--- src/rtl/filter_ctrl_pkg.sv ---
// Shared FSM encoding, vertical pad one-hot codes and frame size limits for the
// 5x5 filter line-memory controller.
package filter_ctrl_pkg;

  typedef enum logic [1:0] {
    ST_IDLE   = 2'd0,
    ST_ACTIVE = 2'd1,
    ST_GAP    = 2'd2,
    ST_FLUSH  = 2'd3
  } ctrl_state_e;

  // Bit order: [0] first row, [1] second row, [2] last row, [3] second-last row
  localparam logic [3:0] PAD_TOP0 = 4'b0001;
  localparam logic [3:0] PAD_TOP1 = 4'b0010;
  localparam logic [3:0] PAD_BOT0 = 4'b0100;
  localparam logic [3:0] PAD_BOT1 = 4'b1000;

  localparam int MIN_H_SIZE = 3;
  localparam int MIN_V_SIZE = 4;

endpackage

--- src/rtl/filter_hv_counter.sv ---
// Column/line counter advanced by the read strobe, with end-of-line, last-input-line
// and last-flush-line flags compared against the latched frame geometry.
module filter_hv_counter
  import filter_ctrl_pkg::*;
#(
  parameter int COL_WIDTH  = 11,
  parameter int LINE_WIDTH = 12
) (
  input  logic                  clk,
  input  logic                  rst,
  input  logic                  clear_i,
  input  logic                  step_i,
  input  logic [COL_WIDTH-1:0]  hSize_i,
  input  logic [LINE_WIDTH-1:0] vSize_i,
  output logic [COL_WIDTH-1:0]  col_o,
  output logic [LINE_WIDTH-1:0] line_o,
  output logic                  lastPix_o,
  output logic                  lastLine_o,
  output logic                  lastFlush_o
);

  logic [COL_WIDTH-1:0]  col_q, col_d;
  logic [LINE_WIDTH-1:0] line_q, line_d;

  assign col_o       = col_q;
  assign line_o      = line_q;
  assign lastPix_o   = (col_q == hSize_i - COL_WIDTH'(1));
  assign lastLine_o  = (line_q == vSize_i - LINE_WIDTH'(1));
  assign lastFlush_o = (line_q == vSize_i + LINE_WIDTH'(1));

  always_comb begin
    col_d  = col_q;
    line_d = line_q;
    if (clear_i) begin
      col_d  = '0;
      line_d = '0;
    end else if (step_i) begin
      if (lastPix_o) begin
        col_d  = '0;
        line_d = line_q + LINE_WIDTH'(1);
      end else begin
        col_d = col_q + COL_WIDTH'(1);
      end
    end
  end

  always_ff @(posedge clk) begin
    if (rst) begin
      col_q  <= '0;
      line_q <= '0;
    end else begin
      col_q  <= col_d;
      line_q <= line_d;
    end
  end

endmodule

--- src/rtl/filter_mem_ctrl_5x5.sv ---
// Line-memory controller for the 5x5 Y data-align stage: memory strobes and addresses,
// line-rotation and vertical-pad selects, and two flush lines after each frame.
module filter_mem_ctrl_5x5
  import filter_ctrl_pkg::*;
#(
  parameter int MEM_ADDR_WIDTH = 11,
  parameter int MEM_Y_WIDTH    = 4,
  parameter int MEM_U_WIDTH    = 2,
  parameter int MEM_V_WIDTH    = 2,
  parameter int V_WIDTH        = 11,
  parameter int FLUSH_GAP      = 8
) (
  input  logic                      clk,
  input  logic                      rst,
  input  logic                      i_frame_start,
  input  logic [MEM_ADDR_WIDTH-1:0] i_h_size,
  input  logic [V_WIDTH-1:0]        i_v_size,
  input  logic                      i_input_de,
  output logic                      o_mem_de,
  output logic [MEM_ADDR_WIDTH-1:0] o_mem_waddr,
  output logic [MEM_ADDR_WIDTH-1:0] o_mem_raddr,
  output logic [MEM_Y_WIDTH-1:0]    o_mem_y_wen,
  output logic                      o_mem_y_ren,
  output logic [MEM_U_WIDTH-1:0]    o_mem_u_wen,
  output logic [MEM_V_WIDTH-1:0]    o_mem_v_wen,
  output logic [MEM_U_WIDTH-1:0]    o_mem_u_ren,
  output logic [MEM_V_WIDTH-1:0]    o_mem_v_ren,
  output logic [MEM_Y_WIDTH-1:0]    o_aln_ln_y,
  output logic [3:0]                o_pad_ln_y,
  output logic                      o_busy,
  output logic                      o_frame_done
);

  // Line indices need room for v_size plus the two flush lines
  localparam int LW = V_WIDTH + 1;
  localparam int GW = $clog2(FLUSH_GAP + 1);

  ctrl_state_e               state_q;
  logic                      busy_q;
  logic [MEM_ADDR_WIDTH-1:0] hSize_q, hSize_d;
  logic [LW-1:0]             vSize_q, vSize_d;
  logic [GW-1:0]             gapCnt_q;

  logic                      frameStart, rs, wenOn;
  logic [MEM_ADDR_WIDTH-1:0] col;
  logic [LW-1:0]             lineIdx;
  logic                      lastPix, lastLine, lastFlush;

  logic                      memDe_q, wLast_q, frameDone_q;
  logic [MEM_ADDR_WIDTH-1:0] waddr_q;
  logic [MEM_Y_WIDTH-1:0]    yWen_q;
  logic [MEM_U_WIDTH-1:0]    uWen_q;
  logic [MEM_V_WIDTH-1:0]    vWen_q;
  logic [LW-1:0]             wn_q;
  logic [3:0]                padSel;

  assign frameStart = (state_q == ST_IDLE) && i_frame_start;
  assign rs         = ((state_q == ST_ACTIVE) && i_input_de) || (state_q == ST_FLUSH);
  assign wenOn      = rs && (state_q != ST_FLUSH);
  assign hSize_d    = (i_h_size < MEM_ADDR_WIDTH'(MIN_H_SIZE)) ? MEM_ADDR_WIDTH'(MIN_H_SIZE) : i_h_size;
  assign vSize_d    = (i_v_size < V_WIDTH'(MIN_V_SIZE)) ? LW'(MIN_V_SIZE) : {1'b0, i_v_size};

  filter_hv_counter #(
    .COL_WIDTH  (MEM_ADDR_WIDTH),
    .LINE_WIDTH (LW)
  ) u_hv_counter (
    .clk         (clk),
    .rst         (rst),
    .clear_i     (frameStart),
    .step_i      (rs),
    .hSize_i     (hSize_q),
    .vSize_i     (vSize_q),
    .col_o       (col),
    .line_o      (lineIdx),
    .lastPix_o   (lastPix),
    .lastLine_o  (lastLine),
    .lastFlush_o (lastFlush)
  );

  always_ff @(posedge clk) begin
    if (rst) begin
      state_q  <= ST_IDLE;
      busy_q   <= 1'b0;
      hSize_q  <= MEM_ADDR_WIDTH'(MIN_H_SIZE);
      vSize_q  <= LW'(MIN_V_SIZE);
      gapCnt_q <= '0;
    end else begin
      unique case (state_q)
        ST_IDLE: begin
          if (i_frame_start) begin
            hSize_q <= hSize_d;
            vSize_q <= vSize_d;
            state_q <= ST_ACTIVE;
            busy_q  <= 1'b1;
          end
        end
        ST_ACTIVE: begin
          if (rs && lastPix && lastLine) begin
            state_q  <= ST_GAP;
            gapCnt_q <= '0;
          end
        end
        ST_GAP: begin
          if (gapCnt_q == GW'(FLUSH_GAP - 1)) begin
            state_q <= ST_FLUSH;
          end else begin
            gapCnt_q <= gapCnt_q + GW'(1);
          end
        end
        ST_FLUSH: begin
          if (lastPix) begin
            gapCnt_q <= '0;
            if (lastFlush) begin
              state_q <= ST_IDLE;
              busy_q  <= 1'b0;
            end else begin
              state_q <= ST_GAP;
            end
          end
        end
        default: state_q <= ST_IDLE;
      endcase
    end
  end

  // Write side trails the read side by one cycle so each location is read before overwrite
  always_ff @(posedge clk) begin
    if (rst) begin
      memDe_q     <= 1'b0;
      waddr_q     <= '0;
      yWen_q      <= '0;
      uWen_q      <= '0;
      vWen_q      <= '0;
      wLast_q     <= 1'b0;
      wn_q        <= '0;
      frameDone_q <= 1'b0;
    end else begin
      memDe_q     <= rs && (lineIdx >= LW'(2));
      waddr_q     <= col;
      yWen_q      <= wenOn ? (MEM_Y_WIDTH'(1) << lineIdx[1:0]) : '0;
      uWen_q      <= wenOn ? (MEM_U_WIDTH'(1) << lineIdx[0]) : '0;
      vWen_q      <= wenOn ? (MEM_V_WIDTH'(1) << lineIdx[0]) : '0;
      wLast_q     <= rs && lastPix;
      frameDone_q <= wLast_q && (wn_q == vSize_q + LW'(1));
      if (frameStart) begin
        wn_q <= '0;
      end else if (wLast_q) begin
        wn_q <= wn_q + LW'(1);
      end
    end
  end

  always_comb begin
    padSel = '0;
    if (wn_q == LW'(2)) begin
      padSel = PAD_TOP0;
    end else if (wn_q == LW'(3)) begin
      padSel = PAD_TOP1;
    end else if (wn_q == vSize_q) begin
      padSel = PAD_BOT1;
    end else if (wn_q == vSize_q + LW'(1)) begin
      padSel = PAD_BOT0;
    end
  end

  assign o_mem_y_ren  = rs;
  assign o_mem_u_ren  = rs ? (MEM_U_WIDTH'(1) << lineIdx[0]) : '0;
  assign o_mem_v_ren  = rs ? (MEM_V_WIDTH'(1) << lineIdx[0]) : '0;
  assign o_mem_raddr  = col;
  assign o_mem_de     = memDe_q;
  assign o_mem_waddr  = waddr_q;
  assign o_mem_y_wen  = yWen_q;
  assign o_mem_u_wen  = uWen_q;
  assign o_mem_v_wen  = vWen_q;
  assign o_aln_ln_y   = MEM_Y_WIDTH'(1) << wn_q[1:0];
  assign o_pad_ln_y   = padSel;
  assign o_busy       = busy_q;
  assign o_frame_done = frameDone_q;

endmodule

--- config.mk ---
export PLATFORM = asap7
export DESIGN_NAME = filter_mem_ctrl_5x5
export DESIGN_NICKNAME = d
export VERILOG_FILES = /design/src/rtl/filter_ctrl_pkg.sv /design/src/rtl/filter_hv_counter.sv /design/src/rtl/filter_mem_ctrl_5x5.sv
export SDC_FILE = /design/constraint.sdc
export NUM_CORES = 1
export LEC_CHECK = 0
export BUFFER_PORTS_ARGS = -buffer_cell BUFx2_ASAP7_75t_R
export CAP_MARGIN = 20
export CORE_MARGIN = 1.2
export CORE_UTILIZATION = 25
export CORNER = BC
export CTS_CLUSTER_SIZE = 28
export DETAILED_ROUTE_END_ITERATION = 12
export PLACE_DENSITY = 0.55
export SLEW_MARGIN = 20
export SYNTH_ARGS = -nofsm -noshare
export SYNTH_HDL_FRONTEND = slang
export SYNTH_SLANG_ARGS = --single-unit
export TNS_END_PERCENT = 10
--- constraint.sdc ---
# times in ps, capacitances in fF
create_clock -name clk -period 640 [get_ports clk]
set_input_delay 96 -clock clk [delete_from_list [all_inputs] [get_ports clk]]
set_output_delay 96 -clock clk [all_outputs]
set_load 2 [all_outputs]
# [Word-level counts from Yosys, hierarchy flattened]
# Index checks and enable logic that the tools add are counted.
[classes] add_sub_neg=7 n_mul=0 div=0 order_cmp=3 n_eq_ne=18 shifts=3 mux=22 n_bitwise=1 reduce_logical=18
[op_table] operator="$eq 12x12->1" n=4
[op_table] operator="$add 12x1->12 const B" n=3
[op_table] operator="$mux 11" n=3
[op_table] operator="$eq 12x2->1 const B" n=2
[op_table] operator="$mux 4" n=6
[op_table] operator="$ge 12x2->1 const B" n=1
[op_table] operator="$mux 2" n=6
[op_table] operator="$ne 2x2->1 const B" n=6
[op_table] operator="$pmux 4 s3" n=1
[op_table] operator="$reduce_and 4->1" n=3
[op_table] operator="$sub 12x1->12 const B" n=1
[op_table] operator="$add 11x1->11 const B" n=1
[op_table] operator="$eq 11x11->1" n=1
[op_table] operator="$lt 11x2->1 const B" n=1
[op_table] operator="$lt 11x3->1 const B" n=1
[op_table] operator="$sub 11x1->11 const B" n=1
[op_table] operator="$pmux 2 s4" n=1
[op_table] operator="$shl 1x2->4 const A" n=2
[op_table] operator="$logic_and 1x1->1" n=7
[op_table] operator="$add 4x1->4 const B" n=1
[op_table] operator="$eq 2x2->1 const B" n=2
[op_table] operator="$eq 4x3->1 const B" n=1
[op_table] operator="$reduce_and 2->1" n=2
[op_table] operator="$reduce_or 2->1" n=2
[op_table] operator="other kinds (11)" n=13
[word_totals] ff_bits=85 latchBits=0 ram_bits=0 romBits=0 n_memories=0

# [Longest topological paths before layout]
# Gate-level depths: netlist (run 1).
[logic_depth] depth_word=7 mapped_depth=10

# [Cells and area by module]
# Synthesis (run 1) repeated with hierarchy kept, for this count alone.
[unflattened] hier_cells=653 hier_area_um2=79.053
[by_module_without_submodules] module="filter_mem_ctrl_5x5" instances=1 cells_each=338 area_per_inst_um2=42.705
[by_module_without_submodules] module="filter_hv_counter" instances=1 cells_each=315 area_per_inst_um2=36.348

# [Worst setup path after synthesis (run 1)]
# Ideal clock, no wire load.
[synth_timing] kind="register to output" start="reg vSize_q[0]" end="out o_pad_ln_y[2]" arrival_time_ps=225.8 t_required_ps=544.0 path_slack_ps=318.2 path_stages_with_launch=9 path_buffers=1 cell_sequence="DFFHQNx1 BUFx2 OR4x1 OR3x1 XNOR2x2 AO21x1 AO32x1 AND5x1 AND3x1"
[synth_between] elab_chain_cells=6 elab_cells_between_ends=7
[synth_rtl] element="from (decl)" line="filter_mem_ctrl_5x5.sv:41" rtl="logic [LW-1:0] vSize_q, vSize_d;"
[synth_rtl] element="from (signal assigned)" line="filter_mem_ctrl_5x5.sv:85" rtl="vSize_q <= LW'(MIN_V_SIZE);"
[synth_rtl] element="from (signal assigned)" line="filter_mem_ctrl_5x5.sv:92" rtl="vSize_q <= vSize_d;"
[synth_rtl] element="$add 12x1->12" line="filter_mem_ctrl_5x5.sv:161" rtl="end else if (wn_q == vSize_q + LW'(1)) begin"
[synth_rtl] element="$eq 12x12->1" line="filter_mem_ctrl_5x5.sv:161"
[synth_rtl] element="$mux 3" line="filter_mem_ctrl_5x5.sv:161"
[synth_rtl] element="$mux 4 (*)" line="filter_mem_ctrl_5x5.sv:159" rtl="end else if (wn_q == vSize_q) begin"
[synth_rtl] element="$mux 4 (*)" line="filter_mem_ctrl_5x5.sv:157" rtl="end else if (wn_q == LW'(3)) begin"
[synth_rtl] element="$mux 4 (*)" line="filter_mem_ctrl_5x5.sv:155" rtl="if (wn_q == LW'(2)) begin"
[synth_rtl] element="to (decl)" line="filter_mem_ctrl_5x5.sv:29" rtl="output logic [3:0] o_pad_ln_y,"
# Mark *: on every way between the ends. The rest lies on a longest branch, timed or not.

# [Worst setup path in the final report (run 1)]
# Ends and elaborated chain as after synthesis.

==> summary.md, run 1 <==
| Metric | Value |
|---|---|
| Result of the run | `completed` |
| CTS hold repair buffers | `0` |
| Primary flip-flop cell chosen by synthesis mapping | `DFFHQNx1_ASAP7_75t_R` |
| Count of endpoints failing setup in the final report | `0` |
| Routed Wire Length | `1540 um` |
| Clock latency on the worst-skew pair | `~50 ps` |
| Biggest fanout along the worst timing path | `9` |
| Initial core utilization | `around a quarter` |
| Number of nets in the layout | `roughly 660` |
| Power share of the clock group | `30.4%` |
| Worst clock skew | `3.95 ps` |
| Routing layer with the top usage in global route | `M2` |
| Number of sinks on the clock net | `84` |
| Die width | `slightly below 20 um` |
| Gr usage total | `4.91%` |
| Setup crit end kind | `output pin` |
| Critical path launch point type | `flip-flop` |
| GRT M3 Usage | `a little under a tenth` |
| Type of the worst setup path | `flip-flop to output pin` |
| Post-layout instance count excluding filler cells | `760` |
| Achievable Freq | `2470 MHz` |
| Final cycle utilization of the critical path | `roughly 63%` |
| Mapped cell area | `around 73 um^2` |
| Buffers inserted during post-CTS setup optimization | `0` |
| RSZ-0062 raised after global routing | `no` |
| Tightest hold margin | `a little over 40 ps` |
| Root cell of the clock tree | `BUFx4_ASAP7_75t_R` |
| CTS buffer count | `9` |
| Cell count after placement | `about 740` |
| #FFs+latches synth | `between 80 and 90` |
| Average size of a mapped cell | `approximately 0.12 um^2` |
| Portion of synthesized cell area occupied by the leading cell type | `33.5%` |
| Number of inserted filler cells in the final layout | `~1300` |
| Final min period | `between 400 and 500 ps` |
| Detailed Routing Iterations Pass 1 | `3` |
| Ratio of cells with drive above 1 in the final layout | `34.1%` |
| Relative slew margins | `75.4%` |
| Largest net degree at the start of global routing | `26` |
| Overflow left after global routing | `0` |
| Average vias per placed instance | `about 6.5` |
| Area of the core | `286 um^2` |
| DRC errors left | `0` |
| Count of nets left with antenna violations after detail routing | `0` |
| Slew Viols, Final | `0` |
| Clock buffer depth | `2` |
| Post-Route Setup TNS | `0 ps` |
| M2 GRT Util | `11.4%` |
| Boundary Pins | `between 70 and 80` |
| Number of nets in the synthesized netlist | `between 600 and 700` |
| Cell accounting for the most synthesized area | `DFFHQNx1_ASAP7_75t_R` |
| Area of the multi-input gates | `41.4 um^2` |
| Max-cap violations | `0` |
| Routability cong. | `0.566` |
| Number of I/O port buffers | `between 70 and 80` |
| Switching power share of the total | `30.1%` |
| Vias after detailed routing | `about 5000` |
| Sequential Power Share | `between 40% and 50%` |
| Number of standard cells after synthesis | `between 500 and 600` |
| Worst VDD drop | `approximately 2.1 mV` |
| Via count of the first global-routing pass | `4481` |
| Count of cell types in the netlist | `37` |
| Synth Warn # | `1` |
| Post-synthesis async set-or-reset flop share | `0%` |
| Std cell rows | `just over 60` |
| Arrival @ worst endpoint | `308 ps` |
| Clock transition at the registers of the reported paths | `approximately 22 ps` |
| M4 usage | `1.86%` |
| DP Wirelength | `about 1200 um` |
| Leakage dissipation | `approximately 52 nW` |
| Ant. Diodes | `0` |
| Detailed Route Iter0 Violations | `between 90 and 100` |
| Largest cells by area after synthesis | `DFFHQNx1_ASAP7_75t_R (33%), XNOR2x2_ASAP7_75t_R (10%), INVx1_ASAP7_75t_R (5.6%)` |
| Post-CTS resize count | `0` |
| Die ar. | `roughly 380 um^2` |
| Worst reg2reg setup slack | `319 ps` |
| Clock H-tree levels | `3` |
| Data required time of the worst path | `~540 ps` |
| Internal power summed over all cells | `approximately 0.34 mW` |
| Area growth from synthesis to final layout | `11.2%` |
| Transition at the pin with the smallest max-transition slack | `between 70 and 80 ps` |
| Hold violation count in the final report | `0` |
| Share of total power in combinational logic | `between 20 and 25%` |
| Power per standard cell area | `approximately 6000 nW/um^2` |
| Class of the tightest hold or removal check | `flip-flop to flip-flop` |
| Share of the yosys chip area belonging to registers | `around 33%` |
| P_sw | `0.147 mW` |
| Die Ht | `a little under 20 um` |
| Wire per inst | `about 2.0 um` |
| Register cell area after layout | `approximately 24 um^2` |
| TritonCTS clock tree | `built` |
| First-pass GRT wire length | `~2400 um` |
## path summary, 6_finish.rpt
check                           startpoint                     end  cells after the start
worst min-delay path                o_busy                  o_busy                      1
worst max register to register  hSize_q[0]  u_hv_counter.line_o[8]                      8
worst min register to register      o_busy                  o_busy                      1
worst max-delay path            vSize_q[0]           o_pad_ln_y[2]                      8
## worst max-delay path: stages, from the launching register on
cell and delay, ps:
DFFHQNx1_ASAP7_75t_R 60, OR4x1_ASAP7_75t_R 43, OR3x1_ASAP7_75t_R 33, XNOR2x2_ASAP7_75t_R 24
AO21x1_ASAP7_75t_R 12, AO32x1_ASAP7_75t_R 18, AND5x1_ASAP7_75t_R 32, AND3x1_ASAP7_75t_R 19
BUFx2_ASAP7_75t_R 15
## state kept, by name (all words and copies together), names as in the netlist
| signal | count |
|---|---|
| u_hv_counter.line_o | 12 |
| wn_q | 12 |
| hSize_q | 11 |
| o_mem_waddr | 11 |
| u_hv_counter.col_o | 11 |
| vSize_q | 11 |
| gapCnt_q | 4 |
| o_mem_y_wen | 4 |
| o_mem_v_wen | 2 |
| state_q | 2 |
| o_busy | 1 |
| o_frame_done | 1 |
| o_mem_de | 1 |
| wLast_q | 1 |
## per-layer routing
metal  vias to the layer above  wire length, um
M1                        2039                -
M5                           0               52
M3                         192              705
M2                        2683              677
M4                          52              104
M6                           0                0
M7                           -                0
## cell usage in the layout (no fill, tap or decap), drive strengths merged, types with 3 or more instances in the layout
cell	n
BUF	84
AND2	32
NOR2	25
AO32	4
AOI211	3
OAI21	12
AND4	23
NAND2	23
AO22	19
AND3	40
INV	97
NOR3	3
AND5	8
AOI21	4
OR4	11
XOR2	18
OA21	11
OR2	8
AO21	22
OA211	8
OR3	31
OR5	4
DFFHQN	84
XNOR2	49
AO221	3
## power by group through the flow
stage	clock (mW)	sequential (mW)	combinational [mW]
2_1_floorplan	0	0.226	0.109
3_3_place_gp	0	0.237	0.111
3_5_place_dp	0	0.237	0.112
4_1_cts	0.152	0.229	0.113
5_1_grt	0.158	0.230	0.117
6_report	0.149	0.229	0.112
## stage by stage
step | utilization (%) | worst slack (ps) | area (um^2) | power, mW
after global routing | 28.5 | 224 | 81.4 | 0.505
after detailed placement | 27.7 | 291 | 79.2 | 0.349
after floorplan | - | 318 | 73.2 | 0.335
after global placement | 27.6 | 293 | 78.8 | 0.347
final | 28.5 | 236 | 81.4 | 0.490
after CTS | 28.5 | 232 | 81.4 | 0.494
## cell type report
cell class	count	area share [%]
multi-input combinational	370	50.9
sequential	84	30.1
timing repair buffer	73	6.82
inverter	93	5.00
tap	124	4.44
clock buffer	11	1.95
clock inverter	5	0.824
## cells in the mapped netlist, types with 8 or more instances
cell	count
OA21x2_ASAP7_75t_R	11
AND3x1_ASAP7_75t_R	39
AO22x1_ASAP7_75t_R	19
NAND2x1_ASAP7_75t_R	23
DFFHQNx1_ASAP7_75t_R	84
XOR2x2_ASAP7_75t_R	17
BUFx2_ASAP7_75t_R	36
OR4x1_ASAP7_75t_R	11
OR2x2_ASAP7_75t_R	8
AND4x1_ASAP7_75t_R	23
AND5x1_ASAP7_75t_R	8
XNOR2x2_ASAP7_75t_R	46
NOR2x1_ASAP7_75t_R	25
OAI21x1_ASAP7_75t_R	12
AO21x1_ASAP7_75t_R	22
OR3x1_ASAP7_75t_R	30
INVx1_ASAP7_75t_R	93
OA211x2_ASAP7_75t_R	8
AND2x2_ASAP7_75t_R	32
## cell families after synthesis
| family | Yosys count | synth area share (%) |
|---|---|---|
| xor+xnor | 67 | 14.8 |
| buf+inv | 134 | 9.94 |
| simple gates | 210 | 26.8 |
| compound gates | 93 | 15.1 |
| flops | 84 | 33.5 |
Note: power is estimated with default switching activity, not from simulation.
==> run 2, diff against run 1 <==
PLACE_DENSITY = 0.56   (was 0.55)
clock period = 360 ps   (was 640 ps; I/O delays follow)
==> run 2 against run 1 <==
  * Cell count rose by 0.92%
  * Worst hold slack got worse by 27 ps
  * Worst setup slack got worse by 230 ps
  * Clock power grew 70%
  * Count of clock-buffer cells in the layout up 2
  * First-iteration DRC count is 24% higher
  * Register-to-register slack worse by 270 ps
  * Sequential share of layout area about the same
  * Sequential power increased by 76%
  * Combinational power is 86% higher
  * Critical path type unchanged
==> summary.md, run 2 (synthesized netlist as in run 1, its figures left out) <==
| Metric | Value |
|---|---|
| Area growth from synthesis to final layout | `11.5%` |
| Root cell of the clock tree | `BUFx4_ASAP7_75t_R` |
| Data required time of the worst path | `306 ps` |
| Detailed Routing Iterations Pass 1 | `4` |
| Gr usage total | `about 4.9%` |
| Power per standard cell area | `between 10000 and 15000 nW/um^2` |
| Area of the core | `about 290 um^2` |
| Clock latency on the worst-skew pair | `between 50 and 60 ps` |
| Clock transition at the registers of the reported paths | `24 ps` |
| Highest-count cells in the layout ignoring fill and taps | `INVx1_ASAP7_75t_R (93), DFFHQNx1_ASAP7_75t_R (78), BUFx2_ASAP7_75t_R (73)` |
| Routed Wire Length | `1540 um` |
| Clock buffer depth | `2` |
| Most common cell after layout, fill and taps aside | `INVx1_ASAP7_75t_R` |
| Sum of M3 wire segment lengths after detailed routing | `between 600 and 700 um` |
| Setup crit end kind | `output pin` |
| Routability cong. | `between 0.5 and 0.6` |
| Class of the tightest hold or removal check | `input port to flip-flop` |
| Die Ht | `slightly below 20 um` |
| Result of the run | `completed` |
| Leakage dissipation | `approximately 52 nW` |
| Slew Viols, Final | `0` |
| Initial core utilization | `approximately 26%` |
| Final design instance area without fill | `81.6 um^2` |
| DRC errors left | `0` |
| Type of the worst setup path | `flip-flop to output pin` |
| Arrival @ worst endpoint | `296 ps` |
| Boundary Pins | `between 70 and 80` |
| Largest net degree at the start of global routing | `25` |
| Ant. Diodes | `0` |
| Count of nets left with antenna violations after detail routing | `0` |
| Transition at the pin with the smallest max-transition slack | `117 ps` |
| Number of inserted filler cells in the final layout | `about 1300` |
| TritonCTS clock tree | `built` |
| Std cell rows | `62` |
| Detailed Route Iter0 Violations | `119` |
| Wire per inst | `just over 2 um` |
| Worst VDD drop | `2.48 mV` |
| Highest metal layer used by the detailed router | `M5` |
| Clock H-tree levels | `3` |
| Ratio of cells with drive above 1 in the final layout | `between 30% and 40%` |
| Post-Route Setup TNS | `0 ps` |
| DRT M2 WL | `687 um` |
| Vias after detailed routing | `approximately 5000` |
| Final cycle utilization of the critical path | `a little over nine tenths` |
| Max-cap violations | `0` |
| Die width | `19.5 um` |
| Area of placed instances | `just under 80 um^2` |
| Via count of the first global-routing pass | `approximately 4500` |
| Die ar. | `between 300 and 400 um^2` |
| DP Wirelength | `between 1000 and 1500 um` |
| Final min period | `between 300 and 400 ps` |
| Relative slew margins | `between 60 and 70%` |
| CTS hold repair buffers | `0` |
| Number of I/O port buffers | `between 70 and 80` |
| CTS buffer count | `9` |
| RSZ-0062 raised after global routing | `no` |
| Worst clock skew | `roughly 4.8 ps` |
| Overflow left after global routing | `0` |
| Number of sinks on the clock net | `84` |
| First-pass GRT wire length | `2390 um` |
| Critical path launch point type | `flip-flop` |
| Achievable Freq | `2860 MHz` |
| Detail Route M4 WL | `110 um` |
| Biggest fanout along the worst timing path | `6` |
| Average vias per placed instance | `6.55` |
| Hold violation count in the final report | `0` |
| Number of nets in the layout | `664` |
| Count of endpoints failing setup in the final report | `0` |
[run 2: area by class of cell]
cell class,instances,area (um^2),area share [%]
Inverter,93,4.07,4.98
Clock buffer,13,1.62,1.98
Tap cell,124,3.62,4.43
Sequential cell,84,24.6,30.1
Timing Repair Buffer,80,5.96,7.31
Clock inverter,3,0.321,0.393
Multi-Input combinational cell,370,41.4,50.8
[run 2: per-stage QoR]
step | power, mW | hold slack [ps] | setup slack [ps] | cells | utilization (%)
global placement | 0.620 | 41.1 | 44.2 | 745 | 27.7
CTS | 0.867 | 13.0 | 1.71 | 763 | 28.4
global route | 0.891 | 11.5 | 0.0793 | 767 | 28.6
detailed placement | 0.620 | 41.8 | 42.1 | 745 | 27.7
floorplan | 0.595 | 39.0 | 69.8 | 588 | -
finish | 0.864 | 14.4 | 10.1 | 767 | 28.6
[run 2: worst max-delay path: stages (launching register included)]
cell,delay (ps)
DFFHQNx2_ASAP7_75t_R,53
OR4x1_ASAP7_75t_R,38
OR3x1_ASAP7_75t_R,34
XNOR2x2_ASAP7_75t_R,25
AO21x1_ASAP7_75t_R,13
AO32x1_ASAP7_75t_R,18
AND5x1_ASAP7_75t_R,32
AND3x1_ASAP7_75t_R,19
BUFx2_ASAP7_75t_R,15
[run 2: timing repair]
item                       4_1_cts  5_1_grt
setup buffers                    2        4
setup endpoints to repair        1        1
resized for setup                3        3
[run 2: per-layer routing]
layer  global-route usage [%]  vias up
M7                          0        -
M6                          0        0
M5                       1.57        0
M4                       1.40       50
M3                       9.00      234
M2                       11.9     2691
M1                          -     2051
[run 2: worst paths after layout]
path | startpoint | end | slack, ps | depth (start not counted)
setup / recovery | vSize_q[5] | o_pad_ln_y[2] | 10 | 8
setup reg to reg | hSize_q[1] | u_hv_counter.line_o[8] | 46 | 8
hold reg to reg | hSize_q[0] | hSize_q[0] | 42 | 1
hold / removal | i_h_size[7] | hSize_q[7] | 14 | 2
[run 2: power breakdown]
group          leakage (nW)  switching (mW)  total, mW  internal [mW]
registers              13.9          0.0254      0.402          0.376
clock network          1.58           0.137      0.254          0.118
logic                  36.9          0.0986      0.208          0.110
==> run 3, diff against run 2 <==
PLACE_DENSITY = 0.55   (was 0.56)
clock period = 423 ps   (was 360 ps; I/O delays follow)
==> run 3 against run 2 <==
  * Non-clock buffer count down 7
  * Sequential power is 14% lower
  * Count of clock-buffer cells in the layout fell by 2
  * Final area increased by 0.14%
  * Routed wire length up 0.71%
  * Global-route usage increased by 0.13 points
  * Core utilization about the same
  * Critical path type unchanged
  * Critical endpoint unchanged
  * Largest power group unchanged
  * Highest routed layer unchanged
==> summary.md, run 3 (synthesized netlist as in run 1, its figures left out) <==
| Metric | Value |
|---|---|
| CTS buffer count | `9` |
| Source of the worst hold timing path | `i_v_size[9]` |
| Worst VDD drop | `around 2.9 mV` |
| Average vias per placed instance | `between 6 and 7` |
| Via count of the first global-routing pass | `between 4000 and 5000` |
| Type of the worst setup path | `flip-flop to output pin` |
| Clock latency on the worst-skew pair | `just over 50 ps` |
| Most common cell after layout, fill and taps aside | `INVx1_ASAP7_75t_R` |
| Detailed Routing Iterations Pass 1 | `4` |
| Area of the core | `approximately 290 um^2` |
| Transition at the pin with the smallest max-transition slack | `between 100 and 150 ps` |
| Master of the slowest instance on the critical path | `DFFHQNx1_ASAP7_75t_R` |
| Detailed Route Iter0 Violations | `roughly 120` |
| Number of nets in the layout | `657` |
| First-pass GRT wire length | `between 2000 and 2500 um` |
| DRC errors left | `0` |
| Overflow left after global routing | `0` |
| Highest-count cells in the layout ignoring fill and taps | `INVx1_ASAP7_75t_R (93), DFFHQNx1_ASAP7_75t_R (84), BUFx2_ASAP7_75t_R (71)` |
| Worst flop-to-flop path startpoint | `hSize_q[1]` |
| Number of cells on the worst reg-to-reg path | `8` |
| Boundary Pins | `72` |
| Endpoint of the most critical register-to-register path | `u_hv_counter.line_o[10]` |
| Max-cap violations | `0` |
| Leakage dissipation | `between 50 and 60 nW` |
| Critical path launch point type | `flip-flop` |
| Data required time of the worst path | `360 ps` |
| Routed Wire Length | `around 1600 um` |
| Die width | `around 20 um` |
| Slew Viols, Final | `0` |
| Count of endpoints failing setup in the final report | `0` |
| Clock transition at the registers of the reported paths | `23 ps` |
| Ratio of cells with drive above 1 in the final layout | `~34%` |
| Hold Path Cell Cnt | `2` |
| RSZ-0062 raised after global routing | `no` |
| Launch point of the worst path | `vSize_q[0]` |
| Worst reg2reg setup slack | `~110 ps` |
| Number of sinks on the clock net | `84` |
| DP Wirelength | `approximately 1200 um` |
| Vias after detailed routing | `5051` |
| Biggest fanout along the worst timing path | `9` |
| Hold violation count in the final report | `0` |
| Worst clock skew | `slightly above 4 ps` |
| Ant. Diodes | `0` |
| Die ar. | `approximately 380 um^2` |
| Largest net degree at the start of global routing | `27` |
| Setup crit end kind | `output pin` |
| Initial core utilization | `25.6%` |
| Crit path cell chain | `OR4x1, OR3x1, XNOR2x2, AO21x1, AO32x1, AND5x1, AND3x1, BUFx2` |
| Result of the run | `completed` |
| Final min period | `371 ps` |
| Number of I/O port buffers | `71` |
| Relative slew margins | `roughly 60%` |
| Post-CTS resize count | `0` |
| Gr usage total | `under 10%` |
| Clock buffer depth | `2` |
| Destination of the worst hold path | `vSize_q[9]` |
| Overall power | `about 0.77 mW` |
| Count of nets left with antenna violations after detail routing | `0` |
| Std cell rows | `slightly above 60` |
| Arrival @ worst endpoint | `between 300 and 400 ps` |
| Buffers inserted during post-CTS setup optimization | `0` |
| Power per standard cell area | `approximately 9400 nW/um^2` |
| Final cycle utilization of the critical path | `between 80% and 90%` |
| Die Ht | `around 20 um` |
| CTS hold repair buffers | `0` |
| Routability cong. | `0.558` |
| Wire per inst | `between 2 and 2.5 um` |
| Class of the tightest hold or removal check | `input port to flip-flop` |
| WP buf/inv | `1` |
| Root cell of the clock tree | `BUFx4_ASAP7_75t_R` |
| TritonCTS clock tree | `built` |
| Total number of cells along the worst setup path | `8` |
| Area growth from synthesis to final layout | `11.6%` |
| Achievable Freq | `between 2000 and 3000 MHz` |
| Post-Route Setup TNS | `0 ps` |
| Crit-path max cell delay | `60 ps` |
| Dominant delay contributor by cell family on the critical path | `simple AND/OR/NAND/NOR gates` |
| Clock H-tree levels | `3` |
-- run 3: cell count changes in the layout (fill, tap and decap cells not counted), sizes merged --
cell and delta:
CKINVDC +2, BUF -9
-- run 3: area by class of cell --
class	count	area, um^2
Clock buffer	11	1.79
Clock inverter	5	0.962
Fill cell	1328	204
Inverter	93	4.07
Multi-Input combinational cell	370	41.4
Sequential cell	84	24.5
Tap cell	124	3.62
Timing Repair Buffer	73	5.35
-- run 3: worst max-delay path by stage --
stage,endpoint,slack (ps)
global route,o_pad_ln_y[2],39
global placement,u_hv_counter.line_o[8],109
floorplan,u_hv_counter.line_o[8],133
CTS,o_pad_ln_y[2],48
detailed placement,u_hv_counter.line_o[8],106
finish,o_pad_ln_y[2],52
-- run 3: stage by stage --
stage / instances / hold slack [ps] / setup slack, ps / utilization [%] / cell area (um^2)
2_1_floorplan: 588 / 39.0 / 133 / - / 73.2
3_3_place_gp: 744 / 41.0 / 109 / 27.6 / 79.0
3_5_place_dp: 744 / 41.8 / 106 / 27.6 / 79.0
4_1_cts: 760 / 21.2 / 48.4 / 28.6 / 81.7
5_1_grt: 760 / 20.4 / 38.7 / 28.6 / 81.7
6_report: 760 / 23.5 / 52.0 / 28.6 / 81.7
-- run 3: metal layers --
| layer | wire [um] | up-vias | global-route usage (%) |
|---|---|---|---|
| M1 | - | 2038 | - |
| M2 | 702 | 2740 | 12.2 |
| M3 | 688 | 217 | 9.04 |
| M4 | 101 | 56 | 1.29 |
| M5 | 63 | 0 | 2.06 |
| M6 | 0 | 0 | 0 |
| M7 | 0 | - | 0 |
-- run 3: power by group --
part	internal [mW]	switching (mW)
combinational	0.0900	0.0779
clock	0.124	0.126
sequential	0.319	0.0272
total	0.534	0.231
